<file path="config.mk">
export PLATFORM = ihp-sg13g2
export DESIGN_NAME = btn_ctrl_flat
export DESIGN_NICKNAME = d
export VERILOG_FILES = /design/src/rtl/btn_pkg.sv /design/src/rtl/btn_ctrl_if.sv /design/src/rtl/btn_chan.sv /design/src/rtl/btn_ctrl.sv /design/src/flat_wrapper.sv
export SDC_FILE = /design/constraint.sdc
export NUM_CORES = 1
export LEC_CHECK = 0
export BUFFER_PORTS_ARGS = -buffer_cell sg13g2_buf_2
export CAP_MARGIN = 15
export CORE_MARGIN = 20
export CORE_UTILIZATION = 50
export CTS_CLUSTER_DIAMETER = 150
export DETAILED_ROUTE_END_ITERATION = 7
export PLACE_DENSITY = 0.7
export SLEW_MARGIN = 25
export SYNTH_ARGS = -nofsm -noshare
export SYNTH_HDL_FRONTEND = slang
export SYNTH_SLANG_ARGS = --single-unit
</file>
<file path="constraint.sdc">
create_clock -name clk -period 1.3 [get_ports clk]
set_input_delay 0 -clock clk [delete_from_list [all_inputs] [get_ports clk]]
set_output_delay 0 -clock clk [all_outputs]
set_load 0.03 [all_outputs]
</file>
<file path="src/rtl/btn_pkg.sv">
`default_nettype none
// ============================================================================
// Module      : btn_pkg
// Description : Shared types and helpers for the push-button front end.
//               Per-channel FSM state encoding and counter-width helper.
// Revision    : 1.0  initial release
// ============================================================================
package btn_pkg;

    // Per-channel debounce / hold state, 2-bit encoding.
    typedef enum logic [1:0] {
        IDLE   = 2'd0,
        DEB_DN = 2'd1,
        HELD   = 2'd2,
        DEB_UP = 2'd3
    } btn_state_t;

    // Width that holds the largest of the three tick counts.
    function automatic int cnt_width(input int a, input int b, input int c);
        int m;
        m = a;
        if (b > m) m = b;
        if (c > m) m = c;
        return $clog2(m + 1);
    endfunction

endpackage
`default_nettype wire

</file>
<file path="src/rtl/btn_ctrl_if.sv">
`default_nettype none
// ============================================================================
// Module      : btn_ctrl_if
// Description : Signal bundle of the push-button front end.
//               ce1ms       1 ms clock-enable strobe
//               btn_in      raw asynchronous buttons, 1 = pressed
//               btn_lvl     debounced level
//               btn_press   1-clk press strobe
//               btn_release 1-clk release strobe
//               btn_long    1-clk long-press strobe
//               slave  : the btn_ctrl side, master : the driving side.
// Revision    : 1.0  initial release
// ============================================================================
interface btn_ctrl_if #(
    parameter int N_BTN = 4
);
    logic             ce1ms;
    logic [N_BTN-1:0] btn_in;
    logic [N_BTN-1:0] btn_lvl;
    logic [N_BTN-1:0] btn_press;
    logic [N_BTN-1:0] btn_release;
    logic [N_BTN-1:0] btn_long;

    modport slave (
        input  ce1ms,
        input  btn_in,
        output btn_lvl,
        output btn_press,
        output btn_release,
        output btn_long
    );

    modport master (
        output ce1ms,
        output btn_in,
        input  btn_lvl,
        input  btn_press,
        input  btn_release,
        input  btn_long
    );
endinterface
`default_nettype wire

</file>
<file path="src/rtl/btn_chan.sv">
`default_nettype none
// ============================================================================
// Module      : btn_chan
// Description : One button channel: 2-flop synchroniser, debounce/hold FSM,
//               registered level and press/release/long strobes.
//               Optional macro BTN_REPEAT_EN: auto-repeat press strobes every
//               REP_MS ticks after the long-press strobe while held.
// Ports       : clk, rst       clock, synchronous active-high reset
//               i_ce1ms        1 ms tick enable
//               i_btn          raw button input
//               o_lvl          debounced level
//               o_press        press strobe (also repeat strobes)
//               o_release      release strobe
//               o_long         long-press strobe
// Revision    : 1.0  initial release
// ============================================================================
module btn_chan
    import btn_pkg::*;
#(
    parameter int DEB_MS  = 20,
    parameter int LONG_MS = 1000,
    parameter int REP_MS  = 200
) (
    input  wire logic clk,
    input  wire logic rst,
    input  wire logic i_ce1ms,
    input  wire logic i_btn,
    output logic      o_lvl,
    output logic      o_press,
    output logic      o_release,
    output logic      o_long
);

    localparam int                 c_CNT_W    = cnt_width(DEB_MS, LONG_MS, REP_MS);
    localparam logic [c_CNT_W-1:0] c_DEB_LAST = c_CNT_W'(DEB_MS - 1);
    localparam logic [c_CNT_W-1:0] c_LONG_MAX = c_CNT_W'(LONG_MS);
`ifdef BTN_REPEAT_EN
    localparam logic [c_CNT_W-1:0] c_REP_LAST = c_CNT_W'(REP_MS - 1);
    localparam bit                 c_LONG_EN  = (LONG_MS > 0);
`endif

    btn_state_t         r_state;
    logic               r_meta;
    logic               r_sync;
    logic [c_CNT_W-1:0] r_deb_cnt;
    logic [c_CNT_W-1:0] r_hold_cnt;
`ifdef BTN_REPEAT_EN
    logic [c_CNT_W-1:0] r_rep_cnt;
`endif
    logic               r_lvl;
    logic               r_press;
    logic               r_release;
    logic               r_long;

    always_ff @(posedge clk) begin
        if (rst) begin
            r_state    <= IDLE;
            r_meta     <= 1'b0;
            r_sync     <= 1'b0;
            r_deb_cnt  <= '0;
            r_hold_cnt <= '0;
`ifdef BTN_REPEAT_EN
            r_rep_cnt  <= '0;
`endif
            r_lvl      <= 1'b0;
            r_press    <= 1'b0;
            r_release  <= 1'b0;
            r_long     <= 1'b0;
        end else begin
            r_meta    <= i_btn;
            r_sync    <= r_meta;
            r_press   <= 1'b0;
            r_release <= 1'b0;
            r_long    <= 1'b0;

            // A level change on r_sync is checked before the tick so that a
            // coincident tick is never counted in the state being left.
            case (r_state)
                IDLE: begin
                    if (r_sync) begin
                        r_state   <= DEB_DN;
                        r_deb_cnt <= '0;
                    end
                end

                DEB_DN: begin
                    if (!r_sync) begin
                        r_state <= IDLE;
                    end else if (i_ce1ms) begin
                        if (r_deb_cnt == c_DEB_LAST) begin
                            r_state    <= HELD;
                            r_hold_cnt <= '0;
`ifdef BTN_REPEAT_EN
                            r_rep_cnt  <= '0;
`endif
                            r_lvl      <= 1'b1;
                            r_press    <= 1'b1;
                        end else begin
                            r_deb_cnt <= r_deb_cnt + 1'b1;
                        end
                    end
                end

                HELD: begin
                    if (!r_sync) begin
                        r_state   <= DEB_UP;
                        r_deb_cnt <= '0;
                    end else if (i_ce1ms) begin
                        // Saturating at LONG_MS makes btn_long a one-shot per
                        // press, even across bounces through DEB_UP.
                        if (r_hold_cnt != c_LONG_MAX) begin
                            r_hold_cnt <= r_hold_cnt + 1'b1;
                            if (r_hold_cnt == c_LONG_MAX - 1'b1)
                                r_long <= 1'b1;
                        end
`ifdef BTN_REPEAT_EN
                        else if (c_LONG_EN) begin
                            if (r_rep_cnt == c_REP_LAST) begin
                                r_rep_cnt <= '0;
                                r_press   <= 1'b1;
                            end else begin
                                r_rep_cnt <= r_rep_cnt + 1'b1;
                            end
                        end
`endif
                    end
                end

                DEB_UP: begin
                    if (r_sync) begin
                        r_state <= HELD;
                    end else if (i_ce1ms) begin
                        if (r_deb_cnt == c_DEB_LAST) begin
                            r_state   <= IDLE;
                            r_lvl     <= 1'b0;
                            r_release <= 1'b1;
                        end else begin
                            r_deb_cnt <= r_deb_cnt + 1'b1;
                        end
                    end
                end

                default: r_state <= IDLE;
            endcase
        end
    end

    assign o_lvl     = r_lvl;
    assign o_press   = r_press;
    assign o_release = r_release;
    assign o_long    = r_long;

endmodule
`default_nettype wire

</file>
<file path="src/rtl/btn_ctrl.sv">
`default_nettype none
// ============================================================================
// Module      : btn_ctrl
// Description : Multi-channel push-button front end. Fans the 1 ms tick out
//               to N_BTN independent btn_chan instances and gathers their
//               level and strobe outputs.
//               Optional macro BTN_REPEAT_EN: auto-repeat of btn_press.
// Ports       : clk   system clock
//               rst   synchronous active-high reset
//               bus   btn_ctrl_if.slave (ce1ms, btn_in, btn_lvl, btn_press,
//                     btn_release, btn_long)
// Revision    : 1.0  initial release
// ============================================================================
module btn_ctrl #(
    parameter int N_BTN   = 4,
    parameter int DEB_MS  = 20,
    parameter int LONG_MS = 1000,
    parameter int REP_MS  = 200
) (
    input  wire logic  clk,
    input  wire logic  rst,
    btn_ctrl_if.slave  bus
);

    logic [N_BTN-1:0] w_lvl;
    logic [N_BTN-1:0] w_press;
    logic [N_BTN-1:0] w_release;
    logic [N_BTN-1:0] w_long;

    generate
        for (genvar i = 0; i < N_BTN; i++) begin : g_chan
            btn_chan #(
                .DEB_MS  (DEB_MS),
                .LONG_MS (LONG_MS),
                .REP_MS  (REP_MS)
            ) u_chan (
                .clk       (clk),
                .rst       (rst),
                .i_ce1ms   (bus.ce1ms),
                .i_btn     (bus.btn_in[i]),
                .o_lvl     (w_lvl[i]),
                .o_press   (w_press[i]),
                .o_release (w_release[i]),
                .o_long    (w_long[i])
            );
        end
    endgenerate

    assign bus.btn_lvl     = w_lvl;
    assign bus.btn_press   = w_press;
    assign bus.btn_release = w_release;
    assign bus.btn_long    = w_long;

endmodule
`default_nettype wire
</file>
<file path="src/flat_wrapper.sv">
// flat-port wrapper written by rule: the top's interface ports become plain ports
module btn_ctrl_flat 
#(
    parameter int N_BTN   = 4,
    parameter int DEB_MS  = 20,
    parameter int LONG_MS = 1000,
    parameter int REP_MS  = 200
)
  (clk, rst, bus_ce1ms, bus_btn_in, bus_btn_lvl, bus_btn_press, bus_btn_release, bus_btn_long);
  btn_ctrl_if #(.N_BTN(N_BTN)) bus_i ();
  input  wire logic clk;
  input  wire logic rst;
  input wire logic [$bits(bus_i.ce1ms)-1:0] bus_ce1ms;
  input wire logic [$bits(bus_i.btn_in)-1:0] bus_btn_in;
  output wire logic [$bits(bus_i.btn_lvl)-1:0] bus_btn_lvl;
  output wire logic [$bits(bus_i.btn_press)-1:0] bus_btn_press;
  output wire logic [$bits(bus_i.btn_release)-1:0] bus_btn_release;
  output wire logic [$bits(bus_i.btn_long)-1:0] bus_btn_long;
  assign bus_i.ce1ms = bus_ce1ms;
  assign bus_i.btn_in = bus_btn_in;
  assign bus_btn_lvl = bus_i.btn_lvl;
  assign bus_btn_press = bus_i.btn_press;
  assign bus_btn_release = bus_i.btn_release;
  assign bus_btn_long = bus_i.btn_long;
  btn_ctrl #(.N_BTN(N_BTN), .DEB_MS(DEB_MS), .LONG_MS(LONG_MS), .REP_MS(REP_MS)) u_core (.clk(clk), .rst(rst), .bus(bus_i));
endmodule
</file>
<file path="ihp-sg13g2_excerpts/config.mk">
# Excerpt of ihp-sg13g2/config.mk
# The design's config.mk overrides what is set with ?=.
export DONT_USE_CELLS += \
sg13g2_lgcp_1 \
sg13g2_sighold \
sg13g2_slgcp_1 \
sg13g2_dfrbp_2
export MIN_ROUTING_LAYER    ?= Metal2
export MAX_ROUTING_LAYER    ?= Metal5
</file>
<file path="ihp-sg13g2_excerpts/tech.lef">
# Excerpt of ihp-sg13g2/lef/sg13g2_tech.lef
LAYER Metal2
  TYPE ROUTING ;
  DIRECTION VERTICAL ;
  PITCH 0.48 ;
  WIDTH 0.20 ;
END Metal2
LAYER Metal3
  TYPE ROUTING ;
  DIRECTION HORIZONTAL ;
  PITCH 0.42 ;
  WIDTH 0.20 ;
END Metal3
LAYER Metal4
  TYPE ROUTING ;
  DIRECTION VERTICAL ;
  PITCH 0.48 ;
  WIDTH 0.20 ;
END Metal4
LAYER Metal5
  TYPE ROUTING ;
  DIRECTION HORIZONTAL ;
  PITCH 0.42 ;
  WIDTH 0.20 ;
END Metal5
# Excerpt of ihp-sg13g2/lef/sg13g2_stdcell.lef
SITE CoreSite
  CLASS CORE ;
  SIZE 0.48 BY 3.78 ;
END CoreSite
</file>
<file path="ihp-sg13g2_excerpts/setRC.tcl">
# Excerpt of ihp-sg13g2/setRC.tcl
# kohm/um and pF/um, for estimates until the routed wires are extracted.
set_layer_rc -layer Metal2 -resistance 2.53519E-03 -capacitance 1.69121E-04
set_layer_rc -layer Metal3 -resistance 1.54329E-03 -capacitance 1.82832E-04
set_layer_rc -layer Metal4 -resistance 6.31424E-04 -capacitance 1.66454E-04
set_layer_rc -layer Metal5 -resistance 6.84051E-04 -capacitance 8.57431E-05
set_wire_rc -signal -resistance 2.07259E-03 -capacitance 1.73072E-04
set_wire_rc -clock -resistance 2.48603E-03 -capacitance 1.44812E-04
</file>
<file path="ihp-sg13g2_excerpts/cells.lib">
/* Parts of the Liberty data used for synthesis and timing (excerpt, values as in the source).
   Cells: for some kinds of gate, the type with the most instances after synthesis (run 1). Some
   cells of the worst setup path after layout (run 1) are included. Delay tables are given for some
   arcs of that path, cut to the rows and columns near its slews and loads. Where several tables fit
   an arc's edges, the slowest sets its delay; tables that set no delay on this path are left out.
   Other cells, attributes and tables are omitted. */
/* ihp-sg13g2/lib/sg13g2_stdcell_typ_1p20V_25C.lib */
library (sg13g2_stdcell_typ_1p20V_25C) {
  delay_model : table_lookup;
  capacitive_load_unit (1,pf);
  leakage_power_unit : "1pW";
  time_unit : "1ns";
  voltage_unit : "1V";
  nom_temperature : 25;
  nom_voltage : 1.2;
  operating_conditions (sg13g2_stdcell_typ_1p20V_25C) {
    process : 1;
    temperature : 25;
    voltage : 1.2;
  }
  lu_table_template (TIMING_DELAY_7x7ds1) {
    variable_1 : input_net_transition;
    variable_2 : total_output_net_capacitance;
  }
  cell (sg13g2_a21oi_1) {
    area : 9.072;
    cell_leakage_power : 114.477;
    pin (Y) {
      direction : "output";
      function : "!((A1*A2)+B1)";
      max_capacitance : 0.3;
    }
    pin (A1) {
      direction : "input";
      capacitance : 0.00301392;
    }
    pin (A2) {
      direction : "input";
      capacitance : 0.00304949;
    }
    pin (B1) {
      direction : "input";
      capacitance : 0.00287829;
    }
  }
  cell (sg13g2_and4_2) {
    area : 16.3296;
    pin (X) {
      direction : "output";
      function : "(A*B*C*D)";
      max_capacitance : 0.6;
      timing () {
        related_pin : "C";
        timing_sense : positive_unate;
        timing_type : combinational;
        cell_rise (TIMING_DELAY_7x7ds1) {
          index_1 ("0.0966, 0.174, 0.3294");
          index_2 ("0.001, 0.0468");
          values ( \
            "0.193103, 0.292539", \
            "0.216531, 0.317117", \
            "0.254728, 0.358528" \
          );
        }
      }
    }
    pin (A) {
      direction : "input";
      capacitance : 0.00237367;
    }
    pin (B) {
      direction : "input";
      capacitance : 0.00249258;
    }
    pin (C) {
      direction : "input";
      capacitance : 0.00249039;
    }
    pin (D) {
      direction : "input";
      capacitance : 0.0024971;
    }
  }
  cell (sg13g2_dfrbpq_1) {
    area : 48.9888;
    cell_leakage_power : 510.516;
    pin (Q) {
      direction : "output";
      function : "IQ";
      max_capacitance : 0.3;
      timing () {
        related_pin : "CLK";
        timing_sense : non_unate;
        timing_type : rising_edge;
        cell_rise (TIMING_DELAY_7x7ds1) {
          index_1 ("0.0186, 0.0966");
          index_2 ("0.0234, 0.039, 0.0648");
          values ( \
            "0.221556, 0.264872, 0.336742", \
            "0.259702, 0.303134, 0.374646" \
          );
        }
      }
    }
    pin (CLK) {
      direction : "input";
      capacitance : 0.00276968;
    }
    pin (D) {
      direction : "input";
      capacitance : 0.00141962;
    }
    pin (RESET_B) {
      direction : "input";
      capacitance : 0.00508666;
    }
    ff (IQ,IQN) {
      clear : "RESET_B'";
      clocked_on : "CLK";
      next_state : "D";
    }
  }
  cell (sg13g2_nand4_1) {
    area : 10.8864;
    pin (Y) {
      direction : "output";
      function : "!(A*B*C*D)";
      max_capacitance : 0.3;
      timing () {
        related_pin : "C";
        timing_sense : negative_unate;
        timing_type : combinational;
        cell_fall (TIMING_DELAY_7x7ds1) {
          index_1 ("0.0966, 0.174");
          index_2 ("0.001, 0.0234");
          values ( \
            "0.10484, 0.287102", \
            "0.122763, 0.31317" \
          );
        }
      }
    }
    pin (A) {
      direction : "input";
      capacitance : 0.00287103;
    }
    pin (B) {
      direction : "input";
      capacitance : 0.00301034;
    }
    pin (C) {
      direction : "input";
      capacitance : 0.00302907;
    }
    pin (D) {
      direction : "input";
      capacitance : 0.00299934;
    }
  }
  cell (sg13g2_nor2_1) {
    area : 7.2576;
    cell_leakage_power : 82.9235;
    pin (Y) {
      direction : "output";
      function : "!(A+B)";
      max_capacitance : 0.3;
      timing () {
        related_pin : "B";
        timing_sense : negative_unate;
        timing_type : combinational;
        cell_rise (TIMING_DELAY_7x7ds1) {
          index_1 ("0.0186, 0.0966");
          index_2 ("0.001, 0.0234");
          values ( \
            "0.0354437, 0.167884", \
            "0.0583183, 0.203188" \
          );
        }
      }
    }
    pin (A) {
      direction : "input";
      capacitance : 0.00304068;
    }
    pin (B) {
      direction : "input";
      capacitance : 0.00291906;
    }
  }
  cell (sg13g2_o21ai_1) {
    area : 9.072;
    cell_leakage_power : 126.64;
    pin (Y) {
      direction : "output";
      function : "!((A1+A2)*B1)";
      max_capacitance : 0.3;
    }
    pin (A1) {
      direction : "input";
      capacitance : 0.00337155;
    }
    pin (A2) {
      direction : "input";
      capacitance : 0.0033406;
    }
    pin (B1) {
      direction : "input";
      capacitance : 0.00320963;
    }
  }
  cell (sg13g2_xor2_1) {
    area : 14.5152;
    pin (X) {
      direction : "output";
      function : "(A^B)";
      max_capacitance : 0.3;
      timing () {
        related_pin : "B";
        timing_sense : positive_unate;
        timing_type : combinational;
        when : "!A";
        cell_rise (TIMING_DELAY_7x7ds1) {
          index_1 ("0.0966, 0.174");
          index_2 ("0.001, 0.0234, 0.039");
          values ( \
            "0.106176, 0.236836, 0.326459", \
            "0.127468, 0.258204, 0.347816" \
          );
        }
        cell_fall (TIMING_DELAY_7x7ds1) {
          index_1 ("0.0966, 0.174");
          index_2 ("0.001, 0.0234");
          values ( \
            "0.112178, 0.174534", \
            "0.133433, 0.197358" \
          );
        }
      }
    }
    pin (A) {
      direction : "input";
      capacitance : 0.00574527;
    }
    pin (B) {
      direction : "input";
      capacitance : 0.00513561;
    }
  }
}
</file>
[After elaboration in Yosys (flattened, before gate mapping)]
Index checks and enable logic that the tools add are counted.
Widths: inputs -> output; s select.
Storage, ports and cells
  bits in registers: 112
  bits in latches: 0
  bits in writable memories: 0
  bits in read-only memories: 0
  bits of input ports: 7
  output and inout port bits: 16
  logic and storage cells: 321
  memories kept: 0
Cells by class
  add/subtract/negate cells: 8
  $mul: 0
  div/mod/pow operators: 0
  magnitude comparators: 0
  equal/unequal tests: 84
  shift operators: 0
  multiplexer cells: 132
  bitwise logic cells: 21
  reduce and logical (&&, ||, !) cells: 40
Operators by type and width (count)
  $mux 10: 48
  $pmux 10 s4: 4
  $ne 2x2->1 const B: 44
  $add 10x1->10 const B: 8
  $pmux 10 s2: 4
  $mux 2: 32
  $reduce_and 7->1: 8
  $ne 3x3->1 const B: 16
  $eq 10x10->1 const B: 4
  $eq 10x5->1 const B: 4
  $ne 10x10->1 const B: 4
  $mux 1: 36
  $pmux 2 s4: 4
  $reduce_and 6->1: 4
  $reduce_or 3->1: 8
  $not 1->1: 21
  $reduce_or 5->1: 4
  $eq 2x2->1 const B: 8
  $reduce_and 4->1: 4
  $reduce_bool 2->1: 8
  $eq 2x1->1 const B: 4
  $logic_not 2->1: 4
  $pmux 1 s2: 4

[Longest topological paths before layout]
Gate-level depths: netlist (run 1).
  word-level depth: 5
  mapped depth: 8
  gate-level depth less buffers: 5

[By module]
Synthesis (run 1) repeated with hierarchy kept, for this count alone.
Unflattened totals
  cell total of the unflattened synthesis: 667
  area total of the unflattened synthesis: 10948.0 um2
Modules (own cells, without submodules)
  btn_chan at u_core.g_chan[1].u_chan ...: times used 2, cells an instance 162, area each 2692.6 um2, sequential area each 1371.7 um2
  btn_chan at u_core.g_chan[3].u_chan: times used 1, cells an instance 179, area each 2875.7 um2, sequential area each 1371.7 um2
  btn_chan at u_core.g_chan[0].u_chan: times used 1, cells an instance 164, area each 2687.1 um2, sequential area each 1371.7 um2

[Least setup slack after synthesis (run 1)]
OpenSTA, ideal clock, no wires.
  path kind: reg2reg
  from: reg u_core.g_chan[3].u_chan.r_deb_cnt[6]
  to: reg u_core.g_chan[3].u_chan.r_hold_cnt[2]
  setup time: 122 ps
  arrival: 1015 ps
  required time: 1178 ps
  setup slack: 164 ps
  stages on the path, launching flop included: 6
  buffers on the path: 0
  clock period less this slack: 1136 ps
  cells stage by stage: dfrbpq_1 or4_1 nor4_2 nand3_1 a21oi_1 mux2_1
Between the ends
  longest elaborated chain between the ends: 3
Ends and longest elaborated chain
  from (decl): line btn_chan.sv:45  | logic [c_CNT_W-1:0] r_deb_cnt;
  from (signal assigned): line btn_chan.sv:99  | r_deb_cnt <= r_deb_cnt + 1'b1;
  from (signal assigned): line btn_chan.sv:138  | r_deb_cnt <= r_deb_cnt + 1'b1;
  $eq 10x5->1: line btn_chan.sv:90  | if (r_deb_cnt == c_DEB_LAST) begin
  $ne 2x2->1 (no line)
  $reduce_and 7->1 (no line)
  to (signal assigned): line btn_chan.sv:112  | r_hold_cnt <= r_hold_cnt + 1'b1;
  to (decl): line btn_chan.sv:46  | logic [c_CNT_W-1:0] r_hold_cnt;
No other way between the ends.
A chain may end at the register's enable or synchronous reset.

[Worst setup path in the final report (run 1)]
  from: reg u_core.g_chan[3].u_chan.r_state[1]
  to: reg u_core.g_chan[3].u_chan.r_deb_cnt[7]
Between the ends
  longest elaborated chain between the ends: 3
  elaborated cells between the ends (all ways): 10
  those cells by class: 7 x eq/ne; 1 x mux; 2 x reduce/logical
Ends and longest elaborated chain
  from (decl): line btn_chan.sv:42  | btn_state_t r_state;
  from (signal assigned): line btn_chan.sv:57  | r_state <= IDLE;
  from (signal assigned): line btn_chan.sv:81  | r_state <= DEB_DN;
  from (signal assigned): line btn_chan.sv:88  | r_state <= IDLE;
  $eq 2x2->1, or another cell as far along: line btn_chan.sv:78  | case (r_state)
  $ne 2x2->1 (no line)
  $reduce_and 4->1 (no line)
Parallel ways exist; a longest one is shown, timed or not.

[Cells and area after synthesis (run 1), for the excerpt's cell types]
Instances and area
  dfrbpq_1: count 112, total area 5486.7 um2
  nor2_1: count 86, total area 624.2 um2
  o21ai_1: count 47, total area 426.4 um2
  a21oi_1: count 46, total area 417.3 um2
  xor2_1: count 31, total area 450.0 um2
  nand4_1: count 26, total area 283.0 um2
  other types (27): count 347, total area 3392.7 um2
  total: count 695, total area 11080.4 um2

[Slew, load and delay along the final worst setup path (run 1)]
With extracted wires. A load is pins plus wire; the timer also models wire resistance, so a delay can differ from the table's value at that load.
Start of the path
  path kind: reg2reg
  launch clock arrival: 0.2984 ns
Arcs
  dfrbpq_1: timing arc CLK -> Q, transitions rise -> rise, input wire delay 0.0000 ns, input transition 0.0292 ns, output load 0.0407 pF, cell delay 0.2746 ns
  xor2_1: timing arc B -> X, transitions rise -> rise, input wire delay 0.0002 ns, input transition 0.1698 ns, output load 0.0162 pF, cell delay 0.2148 ns
  and4_2: timing arc C -> X, transitions rise -> rise, input wire delay 0.0002 ns, input transition 0.1636 ns, output load 0.0361 pF, cell delay 0.2899 ns
  nand4_1: timing arc C -> Y, transitions rise -> fall, input wire delay 0.0005 ns, input transition 0.1085 ns, output load 0.0057 pF, cell delay 0.1463 ns
  xor2_1: timing arc B -> X, transitions fall -> fall, input wire delay 0.0000 ns, input transition 0.1099 ns, output load 0.0043 pF, cell delay 0.1251 ns
  nor2_1: timing arc B -> Y, transitions fall -> rise, input wire delay 0.0000 ns, input transition 0.0604 ns, output load 0.0039 pF, cell delay 0.0657 ns
At the end point
  arrival: 1.4158 ns
  required time: 1.4769 ns
  setup slack: 0.0611 ns

==> results of run 1 <==
[power breakdown]
part / switching, mW / total, mW / internal (mW)
clock network: 0.918 / 2.76 / 1.84
logic: 0.124 / 0.173 / 0.0489
registers: 0.0103 / 4.70 / 4.69
[cells by family (layout without fill, tap and decap cells)]
family	count (synthesis)	after routing	share of synthesized area [%]
AOI/OAI and AO/OA	108	108	9.25
xor gates and xnor gates	45	45	5.89
buffers and inverters	98	130	7.07
DFF	112	112	49.5
muxes	6	6	0.982
other	1	112	0.0655
and+or+nand+nor	325	325	27.2
[per-layer routing]
| layer | GRT usage (%) | part of all wire (%) | vias up |
|---|---|---|---|
| Metal4 | 0.0373 | 2.6 | 0 |
| Metal3 | 9.44 | 39 | 101 |
| Metal5 | 0 | 0 | - |
| Metal2 | 18.0 | 58 | 2111 |
| Metal1 | - | - | 2618 |
[stage by stage]
step	power, mW	setup slack [ns]	util [%]	std cells
2_1_floorplan	4.86	0.164	-	806
3_3_place_gp	4.90	0.104	55.7	814
3_5_place_dp	4.90	0.0550	55.7	814
4_1_cts	7.71	0.0355	59.5	835
5_1_grt	7.85	0.000191	59.7	838
6_report	7.63	0.0611	59.7	838
[repair_timing]
| action | CTS | global route |
|---|---|---|
| endpoints found under the hold margin | 4 | 0 |
| hold buffers | 4 | 0 |
| endpoints found under the setup margin | 0 | 31 |
| gates resized for setup | 0 | 5 |
| setup buffers | 0 | 3 |
[cell usage in the layout, fill, tap and decap left out, types with 10 or more instances in the layout]
cell      instances
nor2b_1          22
xnor2_1          14
nand2_1          39
a21oi_1          46
and2_1           12
dfrbpq_1        112
inv_1            32
nor3_1           26
xor2_1           31
buf_2            30
a21o_1           10
o21ai_1          47
nor4_1           12
nor2_1           86
nand3_1          38
tiehi           112
nand4_1          26
buf_1            47
buf_16           16
nand2b_1         15
[state kept, by name, indices dropped and copies added (netlist names)]
signal	flops
u_core.g_chan.u_chan.o_long	4
u_core.g_chan.u_chan.o_lvl	4
u_core.g_chan.u_chan.o_press	4
u_core.g_chan.u_chan.o_release	4
u_core.g_chan.u_chan.r_deb_cnt	40
u_core.g_chan.u_chan.r_hold_cnt	40
u_core.g_chan.u_chan.r_meta	4
u_core.g_chan.u_chan.r_state	8
u_core.g_chan.u_chan.r_sync	4
[Yosys cell counts (all sizes together)]
| library cell | count | area, um^2 |
|---|---|---|
| nor4 | 18 | 250 |
| nand2 | 39 | 283 |
| and4 | 9 | 131 |
| mux2 | 6 | 109 |
| buf | 66 | 610 |
| nand3 | 38 | 345 |
| xnor2 | 14 | 203 |
| or4 | 7 | 102 |
| o21ai | 47 | 426 |
| nand3b | 2 | 25.4 |
| nand2b | 15 | 136 |
| dfrbpq | 112 | 5490 |
| inv | 32 | 174 |
| nand4 | 26 | 283 |
| nor2b | 23 | 212 |
| tiehi | 1 | 7.26 |
| or2 | 7 | 63.5 |
| or3 | 8 | 102 |
| nor3 | 27 | 252 |
| a22oi | 5 | 54.2 |
| and2 | 12 | 109 |
| a21o | 10 | 127 |
| and3 | 6 | 76.2 |
| nor2 | 88 | 646 |
| xor2 | 31 | 450 |
| a21oi | 46 | 417 |
[path summary, 6_finish.rpt]
check	start	cells past startpoint	endpoint	slack, ns
max	u_core.g_chan[3].u_chan.r_state[1]$_SDFFE_PP0P_	5	u_core.g_chan[3].u_chan.r_deb_cnt[7]$_SDFFE_PP0P_	0.06
max reg2reg	u_core.g_chan[3].u_chan.r_state[1]$_SDFFE_PP0P_	5	u_core.g_chan[3].u_chan.r_deb_cnt[7]$_SDFFE_PP0P_	0.06
min	rst	4	u_core.g_chan[2].u_chan.o_press$_SDFF_PP0_	0.04
min reg2reg	u_core.g_chan[2].u_chan.r_meta$_SDFF_PP0_	1	u_core.g_chan[2].u_chan.r_sync$_SDFF_PP0_	0.26
[critical path, cell delays in order (launching register included)]
cell and delay [ns]:
dfrbpq_1 0.27, xor2_1 0.21, and4_2 0.29, nand4_1 0.15, xor2_1 0.13, nor2_1 0.07
[final cells by class]
cell class / instances / area (um^2) / share of cell area (%)
Multi-Input combinational cell: 484 / 4820 / 37.9
Sequential cell: 112 / 5490 / 43.1
Tie cell: 112 / 813 / 6.39
Inverter: 32 / 174 / 1.37
Timing Repair Buffer: 81 / 679 / 5.34
Clock buffer: 17 / 749 / 5.89
==> metrics, run 1 <==
initial antenna violation count=0; Die X=189 um; Final setup viols=0; fill cell count=1099; synth unique cells=33; Hold WC Path Type=input port to flip-flop; Slew Viols, Final=0; clock skew=0.00796 ns; # diodes=0; max_cap viols=0; FP Rows=38; failing checks=fanout limit; vias in the first global route=4830; Metal4 Routed Length=between 400 and 500 um; Detail Route Antenna Nets=0; Metal2 WL=9.84 mm; kind of critical path=flip-flop to flip-flop; layout cell share with drive strength beyond 1=6.92%; Num CTS Buffers=17; Critical Path AT=1.42 ns; Seq cells post-synth=112; dpl hpwl=12.8 mm; Syn Area/Cell=15.9 um^2; DR vias/cell=5.76; P per Cell Area=approximately 600 nW/um^2; core area=21300 um^2; fin crit share=95.3%; slew margin rel.=84.8%; Startpoint Class=flip-flop; Final min period=1.24 ns; Nets=847; status=complete, but fails checks; H-tree depth=4; measured slew at the worst slew-check pin=around 0.38 ns; CTS Buffer Depth=2; Mapped Cells=roughly 700; f_max=between 0.8 and 0.9 GHz; WL final=17.0 mm; DRC=0; Synth Warn #=1; Max FO, Critical Path=8; max-fanout violation count=1; IO Pins=23; sinks on the clock net=about 110; sequential share of the synthesized area=roughly half; input/output buffers=22; root buffer cell=buf_8; final hold viol count=0; Finished Cell Area=12700 um^2; Pre-antenna DRT Iters=4; CP endpoint kind=flip-flop; DR WL Metal3=6.70 mm; Hold WS=0.0351 ns; DR vias=~4800; clock insertion delay at the later pin of the skew report=about 0.30 ns; Max VDD drop=7020 uV; Die Y=roughly 190 um; per-cell routed wire length=20.3 um; largest net degree at the start of global routing=17; Die Footprint=35700 um^2; DP Area=11900 um^2; clk slew on worst S/H paths=about 0.03 ns; Pleak=598 nW; Tapcells=0; Global Route Usage Sum=6.61%; CTS tree=built; RSZ-0062 raised after global routing=false; aggregate global routing overflow=0; setup TNS=0 ns; synthesized area=between 10000 and 15000 um^2; Iteration-0 DRC Markers=around 230; Initial Util=52.0%; Layout Area Growth over Synthesis=14.8%; GP Congestion=0.476; first-pass GRT wire length=28.2 mm; CP required=1.48 ns
No activity file was read; power rests on OpenSTA's default activity.
==> run 2: changes to the inputs <==
- REMOVE_ABC_BUFFERS: default -> 1
==> run 2 against run 1 <==
The run still ends with fanout limit unresolved. Worst setup slack gained 0.0033 ns. Die area is the same. First-iteration DRC count grew 45%. Worst hold slack lost 0.0056 ns. Cell area grew 0.46%. Core utilization grew 0.27 points. Critical path depth grew 1. Clock power is essentially flat. Non-clock buffer count grew 6. Fmax grew 0.27%. Register-to-register slack is essentially flat. Critical path type unchanged. Largest cell class unchanged. Highest routed layer is now Metal5.
==> metrics, run 2 (synthesized netlist as in run 1, its figures left out) <==
Hold EP=u_core.g_chan[2].u_chan.o_release$_SDFF_PP0_; hold depth=4; status=complete, but fails checks; Die Y=189 um; Global Route Usage Sum=6.47%; Pleak=a little under 600 nW; Slew Viols, Final=0; Layout Area Growth over Synthesis=15.3%; H-tree depth=4; final hold viol count=0; slew margin rel.=85.6%; Hold WS=0.0295 ns; Worst Reg-to-Reg Cells=6; # diodes=0; Metal4 Routed Length=551 um; DR WL Metal3=7.14 mm; CP endpoint kind=flip-flop; worst hold path startpoint=bus_ce1ms; IO Pins=23; CP required=between 1 and 1.5 ns; Die Footprint=35700 um^2; first-pass GRT wire length=27.6 mm; P per Cell Area=599 nW/um^2; Final min period=1.24 ns; Metal2 WL=9.12 mm; setup TNS=0 ns; Initial Util=52.0%; Critical Path AT=around 1.4 ns; Startpoint Class=flip-flop; Tapcells=0; measured slew at the worst slew-check pin=around 0.36 ns; DRC=0; layout cell share with drive strength beyond 1=6.99%; aggregate global routing overflow=0; kind of critical path=flip-flop to flip-flop; FP Rows=38; vias in the first global route=4788; input/output buffers=22; fill cell count=1164; CTS tree=built; sinks on the clock net=112; r2r setup slk=roughly 0.064 ns; biggest regs=u_core.g_chan.u_chan.r_deb_cnt x40, u_core.g_chan.u_chan.r_hold_cnt x40, u_core.g_chan.u_chan.r_state x8; root buffer cell=buf_8; initial antenna violation count=0; core area=21300 um^2; Max VDD drop=about 4800 uV; Detail Route Antenna Nets=0; Reg2Reg Launch Point=u_core.g_chan[1].u_chan.r_hold_cnt[5]$_SDFFE_PP0P_; DR vias=4891; WL final=around 17 mm; RSZ-0062 raised after global routing=false; CTS Buffer Depth=2; Hold WC Path Type=input port to flip-flop; clk slew on worst S/H paths=0.03 ns; max-fanout violation count=1; Final setup viols=0; fin crit share=95.0%; per-cell routed wire length=20.0 um; most common cell after layout, fill and taps aside=tiehi; Die X=189 um; r2r endpoint=u_core.g_chan[1].u_chan.r_hold_cnt[5]$_SDFFE_PP0P_; commonest non-fill, non-tap cells in the layout=112 x tiehi, 111 x dfrbpq_1, 86 x nor2_1; clock insertion delay at the later pin of the skew report=0.30 ns; total area of multi-input combinational cells=4820 um^2; Nets=853; fin util=60.0%; DR vias/cell=5.80; largest net degree at the start of global routing=17; max_cap viols=0; Iteration-0 DRC Markers=339; FF/Latch Area=5490 um^2; Max FO, Critical Path=7; failing checks=fanout limit; clock skew=0.00433 ns; Num CTS Buffers=17; GP Congestion=0.473; Pre-antenna DRT Iters=4; f_max=0.809 GHz; dpl hpwl=~13 mm
==> run 2: power breakdown <==
group	switching [mW]	internal, mW
clock	0.932	1.84
sequential	0.0113	4.69
combinational	0.122	0.0505
==> run 2: per-layer routing <==
metal,track usage [%],part of all wire [%],vias to the layer above
Metal5,0,0.13,-
Metal4,0,3.3,4
Metal3,10.0,42,121
Metal2,16.6,54,2141
Metal1,-,-,2625
==> run 2: final cells by class <==
cell class	instances	area share, %
timing repair buffer	87	5.70
clock buffer	17	5.87
tie	112	6.36
inverter	32	1.36
sequential	112	43.0
multi-input combinational	484	37.8
==> run 2: critical path: stages, from the launching register on <==
cell and delay, ns:
dfrbpq_1 0.23, nand3_1 0.15, or4_1 0.25, a22oi_1 0.15, buf_2 0.17, o21ai_1 0.08
a21oi_1 0.07
==> run 2: stage by stage <==
stage	total power [mW]	area (um^2)	setup WS [ns]	std cells
6_report	7.65	12800	0.0644	844
5_1_grt	7.86	12800	0.00508	844
4_1_cts	7.71	12700	0.0442	837
3_5_place_dp	4.90	11900	0.0604	815
3_3_place_gp	4.90	11900	0.115	815
2_1_floorplan	4.83	11300	0.0791	740
==> run 2: worst max-delay path by stage <==
stage                                                             from  cells after the start                                            endpoint
global route                 u_core.g_chan[3].u_chan.r_sync$_SDFF_PP0_                      6   u_core.g_chan[3].u_chan.r_deb_cnt[9]$_SDFFE_PP0P_
floorplan            u_core.g_chan[0].u_chan.r_deb_cnt[5]$_SDFFE_PP0P_                      5  u_core.g_chan[0].u_chan.r_hold_cnt[0]$_SDFFE_PP0P_
detailed placement   u_core.g_chan[2].u_chan.r_deb_cnt[6]$_SDFFE_PP0P_                      6     u_core.g_chan[2].u_chan.r_state[1]$_SDFFE_PP0P_
CTS                          u_core.g_chan[3].u_chan.r_sync$_SDFF_PP0_                      6   u_core.g_chan[3].u_chan.r_deb_cnt[9]$_SDFFE_PP0P_
global placement     u_core.g_chan[3].u_chan.r_deb_cnt[6]$_SDFFE_PP0P_                      5  u_core.g_chan[3].u_chan.r_hold_cnt[2]$_SDFFE_PP0P_
finish              u_core.g_chan[1].u_chan.r_hold_cnt[5]$_SDFFE_PP0P_                      6  u_core.g_chan[1].u_chan.r_hold_cnt[5]$_SDFFE_PP0P_
==> run 2: timing repair <==
action	4_1_cts	5_1_grt
gates resized for setup	0	6
hold endpoints to repair	9	0
setup buffers	0	7
endpoints found under the setup margin	0	25
hold buffers	5	0
